==> config.mk <==
export PLATFORM = ihp-sg13g2
export DESIGN_NAME = spi_frame_regs
export DESIGN_NICKNAME = d
export VERILOG_FILES = /design/src/rtl/spi_frame_regs_pkg.sv /design/src/rtl/spi_frame_regs_sync.sv /design/src/rtl/spi_frame_regs.sv
export SDC_FILE = /design/constraint.sdc
export NUM_CORES = 1
export LEC_CHECK = 0
export ABC_AREA = 1
export BUFFER_PORTS_ARGS = -buffer_cell sg13g2_buf_1
export CAP_MARGIN = 30
export CORE_MARGIN = 20
export CORE_UTILIZATION = 38
export DETAILED_ROUTE_END_ITERATION = 8
export PLACE_DENSITY = 0.61
export SYNTH_ARGS = -nofsm -noshare
export SYNTH_HDL_FRONTEND = slang
export SYNTH_SLANG_ARGS = --single-unit
==> constraint.sdc <==
create_clock -name clk -period 8.45 [get_ports clk]
set_clock_uncertainty 0.15 [all_clocks]
set_input_delay 0 -clock clk [delete_from_list [all_inputs] [get_ports clk]]
set_output_delay 0 -clock clk [all_outputs]
set_load 0.005 [all_outputs]
==> src/rtl/spi_frame_regs_pkg.sv <==
// Shared constants for the SPI frame engine: frame layout, CRC polynomial, cfg fields, FSM states.
// Used by spi_frame_regs in both builds (SPI_CRC8_EN defined or not).
package spi_frame_regs_pkg;

  localparam logic [7:0] STATUS_MAGIC = 8'hA5;
  localparam int         WORD_BITS    = 32;
  localparam logic [7:0] CRC_POLY     = 8'h07;

  localparam int CFG_DIRTIME_LSB  = 0;
  localparam int CFG_STEPTIME_LSB = 4;
  localparam int CFG_STEPPOL_BIT  = 8;
  localparam int CFG_TAP_LSB      = 9;
  localparam int CFG_PWM_LSB      = 16;

  typedef logic [1:0] state_t;
  localparam state_t ST_IDLE  = 2'd0;
  localparam state_t ST_SHIFT = 2'd1;
  localparam state_t ST_CHECK = 2'd2;

endpackage

==> src/rtl/spi_frame_regs_sync.sv <==
// Three-flop synchroniser with rising/falling edge pulses, for the SPI SCK and SSEL pins.
module spi_sync_edge #(
  parameter logic RST_VAL = 1'b0
) (
  input  logic clk,
  input  logic rst,
  input  logic pin,
  output logic rise,
  output logic fall
);

  logic [2:0] sr;

  // shift the pin through the synchroniser; sr[2] is the previous synchronised value
  always_ff @(posedge clk or posedge rst) begin
    if (rst) begin
      sr <= {3{RST_VAL}};
    end else begin
      sr <= {sr[1:0], pin};
    end
  end

  assign rise = sr[1] & ~sr[2];
  assign fall = ~sr[1] & sr[2];

endmodule

==> src/rtl/spi_frame_regs.sv <==
// N-channel SPI-slave frame engine with snapshot readback and atomic commit of written registers.
// Optional feature: define SPI_CRC8_EN for a CRC-8 trailer byte on MOSI and MISO.
module spi_frame_regs
  import spi_frame_regs_pkg::*;
#(
  parameter int N_CH = 4,
  parameter int VW   = 12,
  parameter int PW   = 21,
  parameter int DW   = 9,
  parameter int IW   = 13
) (
  input  logic                 clk,
  input  logic                 rst,
  input  logic                 SCK,
  input  logic                 SSEL,
  input  logic                 MOSI,
  output logic                 MISO,
  input  logic [N_CH*PW-1:0]   pos,
  input  logic [IW-1:0]        din,
  input  logic [15:0]          rpm,
  output logic [N_CH*VW-1:0]   vel,
  output logic [DW-1:0]        dout,
  output logic [31:0]          cfg,
  output logic                 commit,
  output logic                 frame_err
);

  localparam int NW        = N_CH + 2;
  localparam int DATA_BITS = NW * WORD_BITS;
`ifdef SPI_CRC8_EN
  localparam int FRAME_BITS = DATA_BITS + 8;
`else
  localparam int FRAME_BITS = DATA_BITS;
`endif
  localparam int CW  = $clog2(DATA_BITS + 9);
  localparam int IXW = CW - 5;
  localparam logic [CW-1:0] DATA_CNT  = CW'(DATA_BITS);
  localparam logic [CW-1:0] FRAME_CNT = CW'(FRAME_BITS);
  localparam logic [CW-1:0] CNT_MAX   = {CW{1'b1}};

`ifdef SPI_CRC8_EN
  function automatic logic [7:0] crc8(input logic [7:0] crc_in, input logic [7:0] data);
    logic [7:0] c;
    c = crc_in ^ data;
    for (int i = 0; i < 8; i++) begin
      c = c[7] ? ({c[6:0], 1'b0} ^ CRC_POLY) : {c[6:0], 1'b0};
    end
    return c;
  endfunction
`endif

  logic              sck_rise, sck_fall, ssel_rise, ssel_fall;
  logic [1:0]        mosi_pipe;
  logic              mosi_bit;
  state_t            state;
  logic              pend;
  logic              start;
  logic [CW-1:0]     cnt;
  logic [IXW-1:0]    widx;
  logic              in_data;
  logic [7:0]        rx_byte;
  logic [7:0]        rx_bits;
  logic [23:0]       rx_part;
  logic [31:0]       rx_word;
  logic [N_CH*PW-1:0] snap_pos;
  logic [IW-1:0]     snap_din;
  logic [15:0]       snap_rpm;
  logic [N_CH*VW-1:0] sh_vel;
  logic [DW-1:0]     sh_dout;
  logic [31:0]       sh_cfg;
  logic [31:0]       tx_words [NW];
  logic [31:0]       tx_word;
  logic [7:0]        tx_byte;
  logic              tx_bit;
  logic              frame_ok;
  logic [7:0]        err_cnt;
  logic [7:0]        frame_cnt;
`ifdef SPI_CRC8_EN
  logic [7:0]        crc_rx;
  logic [7:0]        crc_tx;
  logic              in_crc;
`endif

  spi_sync_edge #(.RST_VAL(1'b0)) u_sck_sync (
    .clk (clk), .rst (rst), .pin (SCK), .rise (sck_rise), .fall (sck_fall)
  );

  spi_sync_edge #(.RST_VAL(1'b1)) u_ssel_sync (
    .clk (clk), .rst (rst), .pin (SSEL), .rise (ssel_rise), .fall (ssel_fall)
  );

  // MOSI is delayed by two flops so it lines up with the synchronised SCK edge
  always_ff @(posedge clk or posedge rst) begin
    if (rst) begin
      mosi_pipe <= 2'b00;
    end else begin
      mosi_pipe <= {mosi_pipe[0], MOSI};
    end
  end
  assign mosi_bit = mosi_pipe[1];

  assign start = (state == ST_IDLE) && (ssel_fall || pend);

  // readback word/byte/bit selection from the frame-start snapshot
  always_comb begin
    rx_bits = {rx_byte[6:0], mosi_bit};
    rx_word = {rx_bits, rx_part};
    widx    = cnt[CW-1:5];
    in_data = (cnt < DATA_CNT);
    for (int k = 0; k < N_CH; k++) begin
      tx_words[k] = {32{1'b0}};
      tx_words[k][PW-1:0] = snap_pos[k*PW +: PW];
    end
    tx_words[N_CH]   = {snap_rpm, 16'(snap_din)};
    tx_words[N_CH+1] = {STATUS_MAGIC, 8'(N_CH), err_cnt, frame_cnt};
    tx_word = {32{1'b0}};
    for (int k = 0; k < NW; k++) begin
      tx_word = tx_word | ({32{widx == IXW'(k)}} & tx_words[k]);
    end
    tx_byte = tx_word[{cnt[4:3], 3'b000} +: 8];
`ifdef SPI_CRC8_EN
    in_crc = (cnt >= DATA_CNT) && (cnt < FRAME_CNT);
    if (in_data) begin
      tx_bit = tx_byte[~cnt[2:0]];
    end else if (in_crc) begin
      tx_bit = crc_tx[~cnt[2:0]];
    end else begin
      tx_bit = 1'b0;
    end
`else
    if (in_data) begin
      tx_bit = tx_byte[~cnt[2:0]];
    end else begin
      tx_bit = 1'b0;
    end
`endif
  end

`ifdef SPI_CRC8_EN
  assign frame_ok = (cnt == FRAME_CNT) && (rx_byte == crc_rx);
`else
  assign frame_ok = (cnt == FRAME_CNT);
`endif

  // frame FSM; an SSEL fall seen during CHECK is held until IDLE
  always_ff @(posedge clk or posedge rst) begin
    if (rst) begin
      state <= ST_IDLE;
      pend  <= 1'b0;
    end else begin
      case (state)
        ST_IDLE: begin
          if (start) begin
            state <= ST_SHIFT;
            pend  <= 1'b0;
          end
        end
        ST_SHIFT: begin
          if (ssel_rise) state <= ST_CHECK;
        end
        ST_CHECK: begin
          state <= ST_IDLE;
          if (ssel_fall) pend <= 1'b1;
        end
        default: state <= ST_IDLE;
      endcase
    end
  end

  // bit counter, byte assembly and running CRCs
  always_ff @(posedge clk or posedge rst) begin
    if (rst) begin
      cnt     <= {CW{1'b0}};
      rx_byte <= 8'h00;
      rx_part <= 24'h000000;
`ifdef SPI_CRC8_EN
      crc_rx  <= 8'h00;
      crc_tx  <= 8'h00;
`endif
    end else if (start) begin
      cnt     <= {CW{1'b0}};
      rx_byte <= 8'h00;
      rx_part <= 24'h000000;
`ifdef SPI_CRC8_EN
      crc_rx  <= 8'h00;
      crc_tx  <= 8'h00;
`endif
    end else if ((state == ST_SHIFT) && sck_rise) begin
      if (cnt != CNT_MAX) cnt <= cnt + {{(CW-1){1'b0}}, 1'b1};
      rx_byte <= rx_bits;
      if (in_data && (cnt[2:0] == 3'd7)) begin
        rx_part <= {rx_bits, rx_part[23:8]};
`ifdef SPI_CRC8_EN
        crc_rx  <= crc8(crc_rx, rx_bits);
        crc_tx  <= crc8(crc_tx, tx_byte);
`endif
      end
    end
  end

  // snapshot at frame start; completed words land in the shadows
  always_ff @(posedge clk or posedge rst) begin
    if (rst) begin
      snap_pos <= {(N_CH*PW){1'b0}};
      snap_din <= {IW{1'b0}};
      snap_rpm <= 16'h0000;
      sh_vel   <= {(N_CH*VW){1'b0}};
      sh_dout  <= {DW{1'b0}};
      sh_cfg   <= 32'h0000_0000;
    end else if (start) begin
      snap_pos <= pos;
      snap_din <= din;
      snap_rpm <= rpm;
      sh_vel   <= {(N_CH*VW){1'b0}};
      sh_dout  <= {DW{1'b0}};
      sh_cfg   <= 32'h0000_0000;
    end else if ((state == ST_SHIFT) && sck_rise && in_data && (cnt[4:0] == 5'd31)) begin
      for (int k = 0; k < N_CH; k++) begin
        if (widx == IXW'(k)) sh_vel[k*VW +: VW] <= rx_word[VW-1:0];
      end
      if (widx == IXW'(N_CH))   sh_dout <= rx_word[DW-1:0];
      if (widx == IXW'(N_CH+1)) sh_cfg  <= rx_word;
    end
  end

  // commit or reject in CHECK
  always_ff @(posedge clk or posedge rst) begin
    if (rst) begin
      vel       <= {(N_CH*VW){1'b0}};
      dout      <= {DW{1'b0}};
      cfg       <= 32'h0000_0000;
      commit    <= 1'b0;
      frame_err <= 1'b0;
      err_cnt   <= 8'h00;
      frame_cnt <= 8'h00;
    end else begin
      commit <= 1'b0;
      if (state == ST_CHECK) begin
        if (frame_ok) begin
          vel       <= sh_vel;
          dout      <= sh_dout;
          cfg       <= sh_cfg;
          commit    <= 1'b1;
          frame_err <= 1'b0;
          frame_cnt <= frame_cnt + 8'd1;
        end else begin
          frame_err <= 1'b1;
          if (err_cnt != 8'hFF) err_cnt <= err_cnt + 8'd1;
        end
      end
    end
  end

  // MISO presents bit 0 before the first SCK rise, then advances on each SCK fall
  always_ff @(posedge clk or posedge rst) begin
    if (rst) begin
      MISO <= 1'b0;
    end else if (state != ST_SHIFT) begin
      MISO <= 1'b0;
    end else if (sck_fall || (cnt == {CW{1'b0}})) begin
      MISO <= tx_bit;
    end
  end

endmodule
==> flow_summary.toml, run 1 <==
[synth]
synth_seq_cells = 360
synth.net_count = 1480
syn_inst = 1362
ys_warn_count = 1
avgSynthCellArea_sq_um = 20.4
seq_area_frac_synth_pct = 63.4
ys_types = 30
netlist_area_sq_um = 27800

[timing]
worst_slew_pin_slew_ns = 0.405
setup_slack_ns = 5.96
fin_crit_sh_pct = 29.5
timing.final.max_slew_violations = 0
min_period_ns = 2.49
fin_setup_tns_ns = 0
max_freq_mhz = 401
slew_headroom_pct = 83.9
timing.final.hold_violations = 0
drv_fanout = 0
setup_violations = 0
fin_hold_ws_ns = 0.0488
rsz0062_at_grt = "no"

[final_layout]
synthToLayoutAreaGrowth_pct = 22.2
layout.area.seq_sq_um = 17600
drive_above_1_share_pct = 4.65
nets = 1945
layout_common_cells = "dfrbpq_1 (360), buf_1 (357), nand2_1 (276)"
design_area_sq_um = 34000
multiInputGateArea_sq_um = 8940
instances_no_fill = 1828
n_antenna_cell = 0
fillCellCount = 3968
layout_commonest_cell = "dfrbpq_1"

[flow_run]
cap_violations = 0

[clocking]
cts.path.max_buffers = 3
cts_made_buffers = 54
clkTransAtPathRegs_ns = 0.03
cts_tree = "done"
cts_sinks = 360
h-tree-depth = 3
root_buffer = "buf_8"
cts_setup_buffers = 0
worstSkewPairLatency_ns = 0.33

[die]
num_io_pins = 210
die_y_microns = 311
core_area_sq_um = 71500
n_tap_cell = 0
initial_core_util_pct = 38.9
die_w_microns = 311
rows = 70
dieArea_sq_um = 96400

[route]
drt_iter0_drc = 394
vias = 10900
via_per_inst = 5.99
drt_pre_antenna_iters = 4
drt-total-wl_mm = 57.3
drcViolationCount = 0
ant_nets = 0
wl_per_cell_microns = 31.4

[global_routing]
antenna_found_initial = 0
use_metal3_pct = 13.3
grt_use_total_pct = 7.69
grt_overflow_total = 0
grt_pass1_vias = 11900
grt-busiest-layer = "Metal2"
gr-usage-metal2_pct = 17.7
metal4_usage_pct = 0.127
grt_pass1_wl_mm = 86.9
grt_max_degree = 9

[setup_path]
slowest_delay_ns = 0.35
reg2reg_to = "vel[22]"
reg2regPathDepth = 10
r2r_slack_ns = 6.17
cpMostUsedCell = "buf_1"
critPathKind = "input port to asynchronous set/reset pin"
crit_chain = "dlygate4sd3_1, buf_1, inv_1, buf_1, buf_1, buf_1, buf_1, buf_1, buf_1, buf_1, buf_1, buf_1"
slowest_stage = "dlygate4sd3_1"
crit_arrival_ns = 2.50
worst_setup_path_start_kind = "input port"
path_max_fanout = 8
worstReg2RegStart = "cnt[4]"
end_kind = "asynchronous set/reset pin"
worstPathRequired_ns = 8.45

[pwr]
peakVddDrop_v = 0.00220
leakagePower_nw = 2590
cellPowerDensity_nw_per_um2 = 134

[worst_hold_path]
min_path_cells = 4
whs_endpoint = "snap_rpm[4]"
hp-class = "input port to flop"
hp-start = "rpm[4]"

[placed_design]
dpl.hpwl_mm = 43.8
dp_slack_ns = 5.95
numPlacedInstances = 1651
dpl_cell_area_sq_um = 29600
port_buffers = 209
gp_congestion = 0.560

[outcome]
status = "complete, no violations"
-- critical path, delay by kind of cell --
family,cells,cell delay [ns]
buffers and inverters,12,2.48
-- per-layer routing --
metal | wire [microns] | vias to the layer above
Metal5 | 0 | -
Metal2 | 28500 | 5105
Metal4 | 866 | 0
Metal3 | 28000 | 119
Metal1 | - | 5725
-- area by class of cell --
class                      count  area share, %
timing repair buffer         477           13.4
sequential                   360           51.9
multi-input combinational    850           26.3
clock buffer                  57           7.03
inverter                      84           1.39
-- worst max-delay path by stage --
stage,startpoint,endpoint,slack (ns)
4_1_cts,rst,cfg[13],5.94
5_1_grt,rst,cfg[13],5.78
3_3_place_gp,rst,cfg[15],6.06
3_5_place_dp,rst,cfg[13],5.95
2_1_floorplan,rst,MISO,2.03
6_report,rst,cfg[13],5.96
-- timing repair --
item,4_1_cts,5_1_grt
endpoints found under the setup margin,0,0
hold buffers,120,0
resized for setup,0,0
endpoints found under the hold margin,124,0
-- state kept, by name (all words and copies together) (netlist names) --
| name | cells |
|---|---|
| MISO | 1 |
| cfg | 32 |
| cnt | 8 |
| commit | 1 |
| dout | 9 |
| err_cnt | 8 |
| frame_cnt | 8 |
| frame_err | 1 |
| mosi_pipe | 2 |
| pend | 1 |
| rx_byte | 7 |
| rx_part | 24 |
| sh_cfg | 32 |
| sh_dout | 9 |
| sh_vel | 48 |
| snap_din | 13 |
| snap_pos | 84 |
| snap_rpm | 16 |
| state | 2 |
| u_sck_sync.sr | 3 |
| u_ssel_sync.sr | 3 |
| vel | 48 |
-- where the power goes --
part	internal (W)	switching, W	total (W)
Sequential	0.00266	0.000103	0.00276
Combinational	0.000224	0.000197	0.000422
Clock	0.000899	0.000483	0.00138
-- metrics by stage --
step | utilization, % | total power (W)
final | 47.5 | 0.00457
after global routing | 47.5 | 0.00471
after CTS | 47.5 | 0.00458
after detailed placement | 41.4 | 0.00317
after global placement | 41.4 | 0.00317
after floorplan | - | 0.00309
-- cells by family after synthesis --
family	synth area share, %
compound gates	6.62
mux	12.3
flops	63.4
simple gates	12.7
buf+inv	4.44
xor+xnor	0.574
-- Yosys cell counts --
library cell  instances  area [sq um]
buf_16                1          45.4
nor2b_2               1          12.7
inv_4                 2          21.8
buf_1                35           254
nand2_2               3          32.7
nand2_1             276          2000
mux2_1              188          3410
a22oi_1              13           141
nand2b_1              2          18.1
a21o_1                3          38.1
nor3_2                7           114
nor3_1               14           127
nor2_1              104           755
dfrbpq_1            360         17600
buf_8                 7           165
xnor2_1               8           116
xor2_1                3          43.5
a221oi_1              1          14.5
buf_4                13           189
inv_1                80           435
a21oi_1              47           426
nand3b_1              1          12.7
nand4_1               2          21.8
nor2_2                7          76.2
nor2b_1              15           136
inv_2                 2          14.5
a21oi_2               6          87.1
nand3_1              24           218
buf_2                12           109
o21ai_1             125          1130
(Power assumes the default switching activity.)
==> inputs of run 2 (changes only) <==
- PLACE_DENSITY: 0.61 -> 0.63
- clock period: 8.45 -> 2.07 ns (I/O delays scaled with it)
==> flow_summary.toml, run 2 (synthesis results as in run 1) <==
[outcome]
status = "complete, no violations"

[final_layout]
layout_common_cells = "buf_1 (367), dfrbpq_1 (360), nand2_1 (276)"
layout_commonest_cell = "buf_1"
synthToLayoutAreaGrowth_pct = 23.1
drive_above_1_share_pct = 5.35
reg_top3 = "snap_pos (84), sh_vel (48), vel (48)"
largest_register = "snap_pos"
utilization_pct = 47.9
n_antenna_cell = 0
largest_register_ffs = 84
nets = 1968

[die]
die_y_microns = 311
dieArea_sq_um = 96400
rows = 70
num_io_pins = 210
die_w_microns = 311
initial_core_util_pct = 38.9
core_area_sq_um = 71500
n_tap_cell = 0

[worst_hold_path]
min_path_cells = 0
hp-class = "flop to flop"

[route]
wl_per_cell_microns = 30.9
drt_iter0_drc = 433
drt-total-wl_mm = 57.3
ant_nets = 0
drcViolationCount = 0
vias = 11000
drt_pre_antenna_iters = 5
via_per_inst = 5.94

[clocking]
cts_made_buffers = 54
h-tree-depth = 3
cts_sinks = 360
cts_tree = "done"
clkTransAtPathRegs_ns = 0.03
root_buffer = "buf_8"
worstSkewPairLatency_ns = 0.33
cts.path.max_buffers = 3

[timing]
slew_headroom_pct = 86.8
min_period_ns = 1.86
drv_fanout = 0
setup_violations = 0
rsz0062_at_grt = "no"
fin_setup_tns_ns = 0
fin_crit_sh_pct = 89.8
timing.final.max_slew_violations = 0
timing.final.hold_violations = 0
worst_slew_pin_slew_ns = 0.331
max_freq_mhz = 538

[global_routing]
grt_pass1_vias = 11700
antenna_found_initial = 0
grt_pass1_wl_mm = 86.3
grt_overflow_total = 0
grt_max_degree = 9
grt_use_total_pct = 7.68

[placed_design]
dpl.hpwl_mm = 44.2
port_buffers = 209
gp_congestion = 0.560

[setup_path]
crit_arrival_ns = 1.92
end_kind = "flop"
critPathKind = "flop to flop"
reg2regPathDepth = 14
worst_setup_path_start_kind = "flop"
worstPathRequired_ns = 2.13
path_max_fanout = 8

[pwr]
leakagePower_nw = 2590
cellPowerDensity_nw_per_um2 = 545
peakVddDrop_v = 0.0113

[flow_run]
cap_violations = 0
-- run 2: final timing paths --
kind,from,to,slack (ns)
setup / recovery,cnt[5],MISO,0.21
hold reg to reg,mosi_pipe[0],mosi_pipe[1],0.04
setup reg to reg,cnt[5],MISO,0.21
hold / removal,mosi_pipe[0],mosi_pipe[1],0.04
max in group asynchronous,rst,vel[3],0.86
min in group asynchronous,rst,snap_pos[8],0.26
-- run 2: worst max-delay path, cell delays in order, from the launching register on --
cell and delay, ns:
dfrbpq_1 0.23, buf_1 0.21, nor3_2 0.14, buf_1 0.19, nand2_1 0.06, nand2_1 0.06
nor2_1 0.15, a21oi_1 0.10, nor2_1 0.10, nand2_1 0.07, nand2_1 0.04, nor2b_1 0.09
nand2_1 0.06, nand2_1 0.04, nand2_1 0.04
-- run 2: layer usage --
| layer | global-route usage [%] | vias to the layer above | routed length, microns |
|---|---|---|---|
| Metal1 | - | 5784 | - |
| Metal2 | 17.9 | 5081 | 28900 |
| Metal3 | 13.2 | 135 | 27500 |
| Metal4 | 0.0747 | 3 | 885 |
| Metal5 | 0 | - | 7 |
-- run 2: timing repair --
action	4_1_cts	5_1_grt
resized for setup	0	0
setup buffers	0	3
endpoints found under the hold margin	129	0
hold buffers	120	0
setup endpoints to repair	0	1
-- run 2: per-stage QoR --
step | instances | cell area (sq um) | worst slack (ns) | total power [W] | hold slack (ns)
3_5_place_dp | 1671 | 29900 | 0.167 | 0.0130 | -0.0459
4_1_cts | 1848 | 34200 | 0.145 | 0.0187 | 0.0338
6_report | 1851 | 34200 | 0.211 | 0.0187 | 0.0412
2_1_floorplan | 1362 | 27800 | 0.152 | 0.0125 | -0.118
3_3_place_gp | 1671 | 29900 | 0.172 | 0.0129 | -0.0468
5_1_grt | 1851 | 34200 | 0.00832 | 0.0192 | 0.0340
-- run 2: area by class of cell --
class                   count  area, sq um
fillers                  3897        37300
flip-flops and latches    360        17600
multi-input cells         850         8940
repair buffers            500         4790
clock buffers              57         2390
inverters                  84          477
-- run 2: report_power, final --
group | switching (W) | internal (W)
Clock | 0.00195 | 0.00367
Sequential | 0.000413 | 0.0109
Combinational | 0.000839 | 0.000927
==> inputs of run 3 (changes only) <==
- CORE_UTILIZATION: 38 -> 34
- PLACE_DENSITY: 0.63 -> 0.58
==> flow_summary.toml, run 3 (synthesis results as in run 1) <==
[outcome]
status = "complete, no violations"

[clocking]
cts_made_buffers = 54
h-tree-depth = 3
worstSkewPairLatency_ns = 0.28
root_buffer = "buf_16"
cts.path.max_buffers = 3
clkTransAtPathRegs_ns = 0.03
cts_sinks = 360
cts_tree = "done"

[pwr]
power_w = 0.0191
peakVddDrop_v = 0.0127
cellPowerDensity_nw_per_um2 = 555
leakagePower_nw = 3100

[timing]
max_freq_mhz = 534
fin_hold_ws_ns = 0.0419
drv_fanout = 0
setup_violations = 0
fin_crit_sh_pct = 90.4
timing.final.max_slew_violations = 0
slew_headroom_pct = 83.7
min_period_ns = 1.87
timing.final.hold_violations = 0
rsz0062_at_grt = "no"
fin_setup_tns_ns = 0
worst_slew_pin_slew_ns = 0.409

[route]
vias = 11100
drcViolationCount = 0
ant_nets = 0
drt_pre_antenna_iters = 4
drt-total-wl_mm = 59.5
via_per_inst = 6.01
wl_per_cell_microns = 32.3
drt_iter0_drc = 588

[die]
die_y_microns = 326
rows = 74
core_area_sq_um = 79900
n_tap_cell = 0
num_io_pins = 210
initial_core_util_pct = 34.8
dieArea_sq_um = 106000
die_w_microns = 326

[global_routing]
grt_overflow_total = 0
antenna_found_initial = 0
grt_pass1_vias = 12000
grt_pass1_wl_mm = 88.7
grt_use_total_pct = 7.24
grt_max_degree = 9

[final_layout]
drive_above_1_share_pct = 5.85
largest_register_ffs = 84
layout_common_cells = "dfrbpq_1 (360), buf_1 (358), nand2_1 (276)"
synthToLayoutAreaGrowth_pct = 23.8
reg_top3 = "snap_pos (84), sh_vel (48), vel (48)"
fillCellCount = 4555
largest_register = "snap_pos"
nets = 1963
layout_commonest_cell = "dfrbpq_1"
n_antenna_cell = 0

[placed_design]
dpl.hpwl_mm = 45.7
gp_congestion = 0.546
port_buffers = 209

[setup_path]
worst_setup_path_start_kind = "flop"
critPathKind = "flop to flop"
worstPathRequired_ns = 2.07
crit_arrival_ns = 1.88
path_max_fanout = 6
end_kind = "flop"

[worst_hold_path]
hp-class = "flop to flop"

[flow_run]
cap_violations = 0
==> run 3: final cells by class <==
class                   count  area (sq um)  share of cell area (%)
multi-input cells         850          8950                    26.0
repair buffers            495          4780                    13.9
clock buffers              57          2590                    7.51
flip-flops and latches    360         17600                    51.2
inverters                  84           477                    1.39
==> run 3: what timing repair did <==
action / CTS / global route
endpoints found under the hold margin: 118 / 0
setup buffers: 0 / 2
setup endpoints to repair: 0 / 1
gates resized for setup: 0 / 2
hold buffers: 117 / 0
==> run 3: worst paths after layout <==
kind | from | to | slack, ns | cells past startpoint
max in group asynchronous | rst | sh_dout[5] | 0.82 | 6
min in group asynchronous | rst | u_ssel_sync.sr[0] | 0.32 | 4
max reg2reg | cnt[5] | MISO | 0.20 | 11
min | mosi_pipe[0] | mosi_pipe[1] | 0.04 | 0
max | cnt[5] | MISO | 0.20 | 11
min reg2reg | mosi_pipe[0] | mosi_pipe[1] | 0.04 | 0
==> run 3: worst max-delay path, stage by stage (launching register included) <==
cell      delay, ns
dfrbpq_1       0.26
inv_1          0.20
nor2_1         0.33
buf_1          0.19
a22oi_1        0.15
a21oi_1        0.16
nor2_1         0.07
nand2_1        0.04
nand3_1        0.07
nand2_1        0.06
nand2_1        0.06
nand2_1        0.03
==> run 3: report_power, final <==
part / switching, W / internal, W
registers: 0.000439 / 0.0109
logic: 0.000826 / 0.000934
clock network: 0.00203 / 0.00400
==> run 3: per-layer routing <==
metal   up-vias  part of all wire (%)  wire length, microns  track usage [%]
Metal1     5772                     -                     -                -
Metal2     5181                    49                 29000             16.1
Metal3      136                    50                 29600             13.1
Metal4        0                   1.6                   951           0.0518
Metal5        -                     0                     0                0
==> run 3: through the flow <==
step | setup WS (ns) | cells | instance area [sq um] | util (%)
floorplan | 0.152 | 1362 | 27800 | -
global placement | 0.136 | 1670 | 29900 | 37.4
detailed placement | 0.132 | 1670 | 29900 | 37.4
CTS | 0.115 | 1844 | 34400 | 43.1
global route | 0.0197 | 1846 | 34400 | 43.1
finish | 0.198 | 1846 | 34400 | 43.1
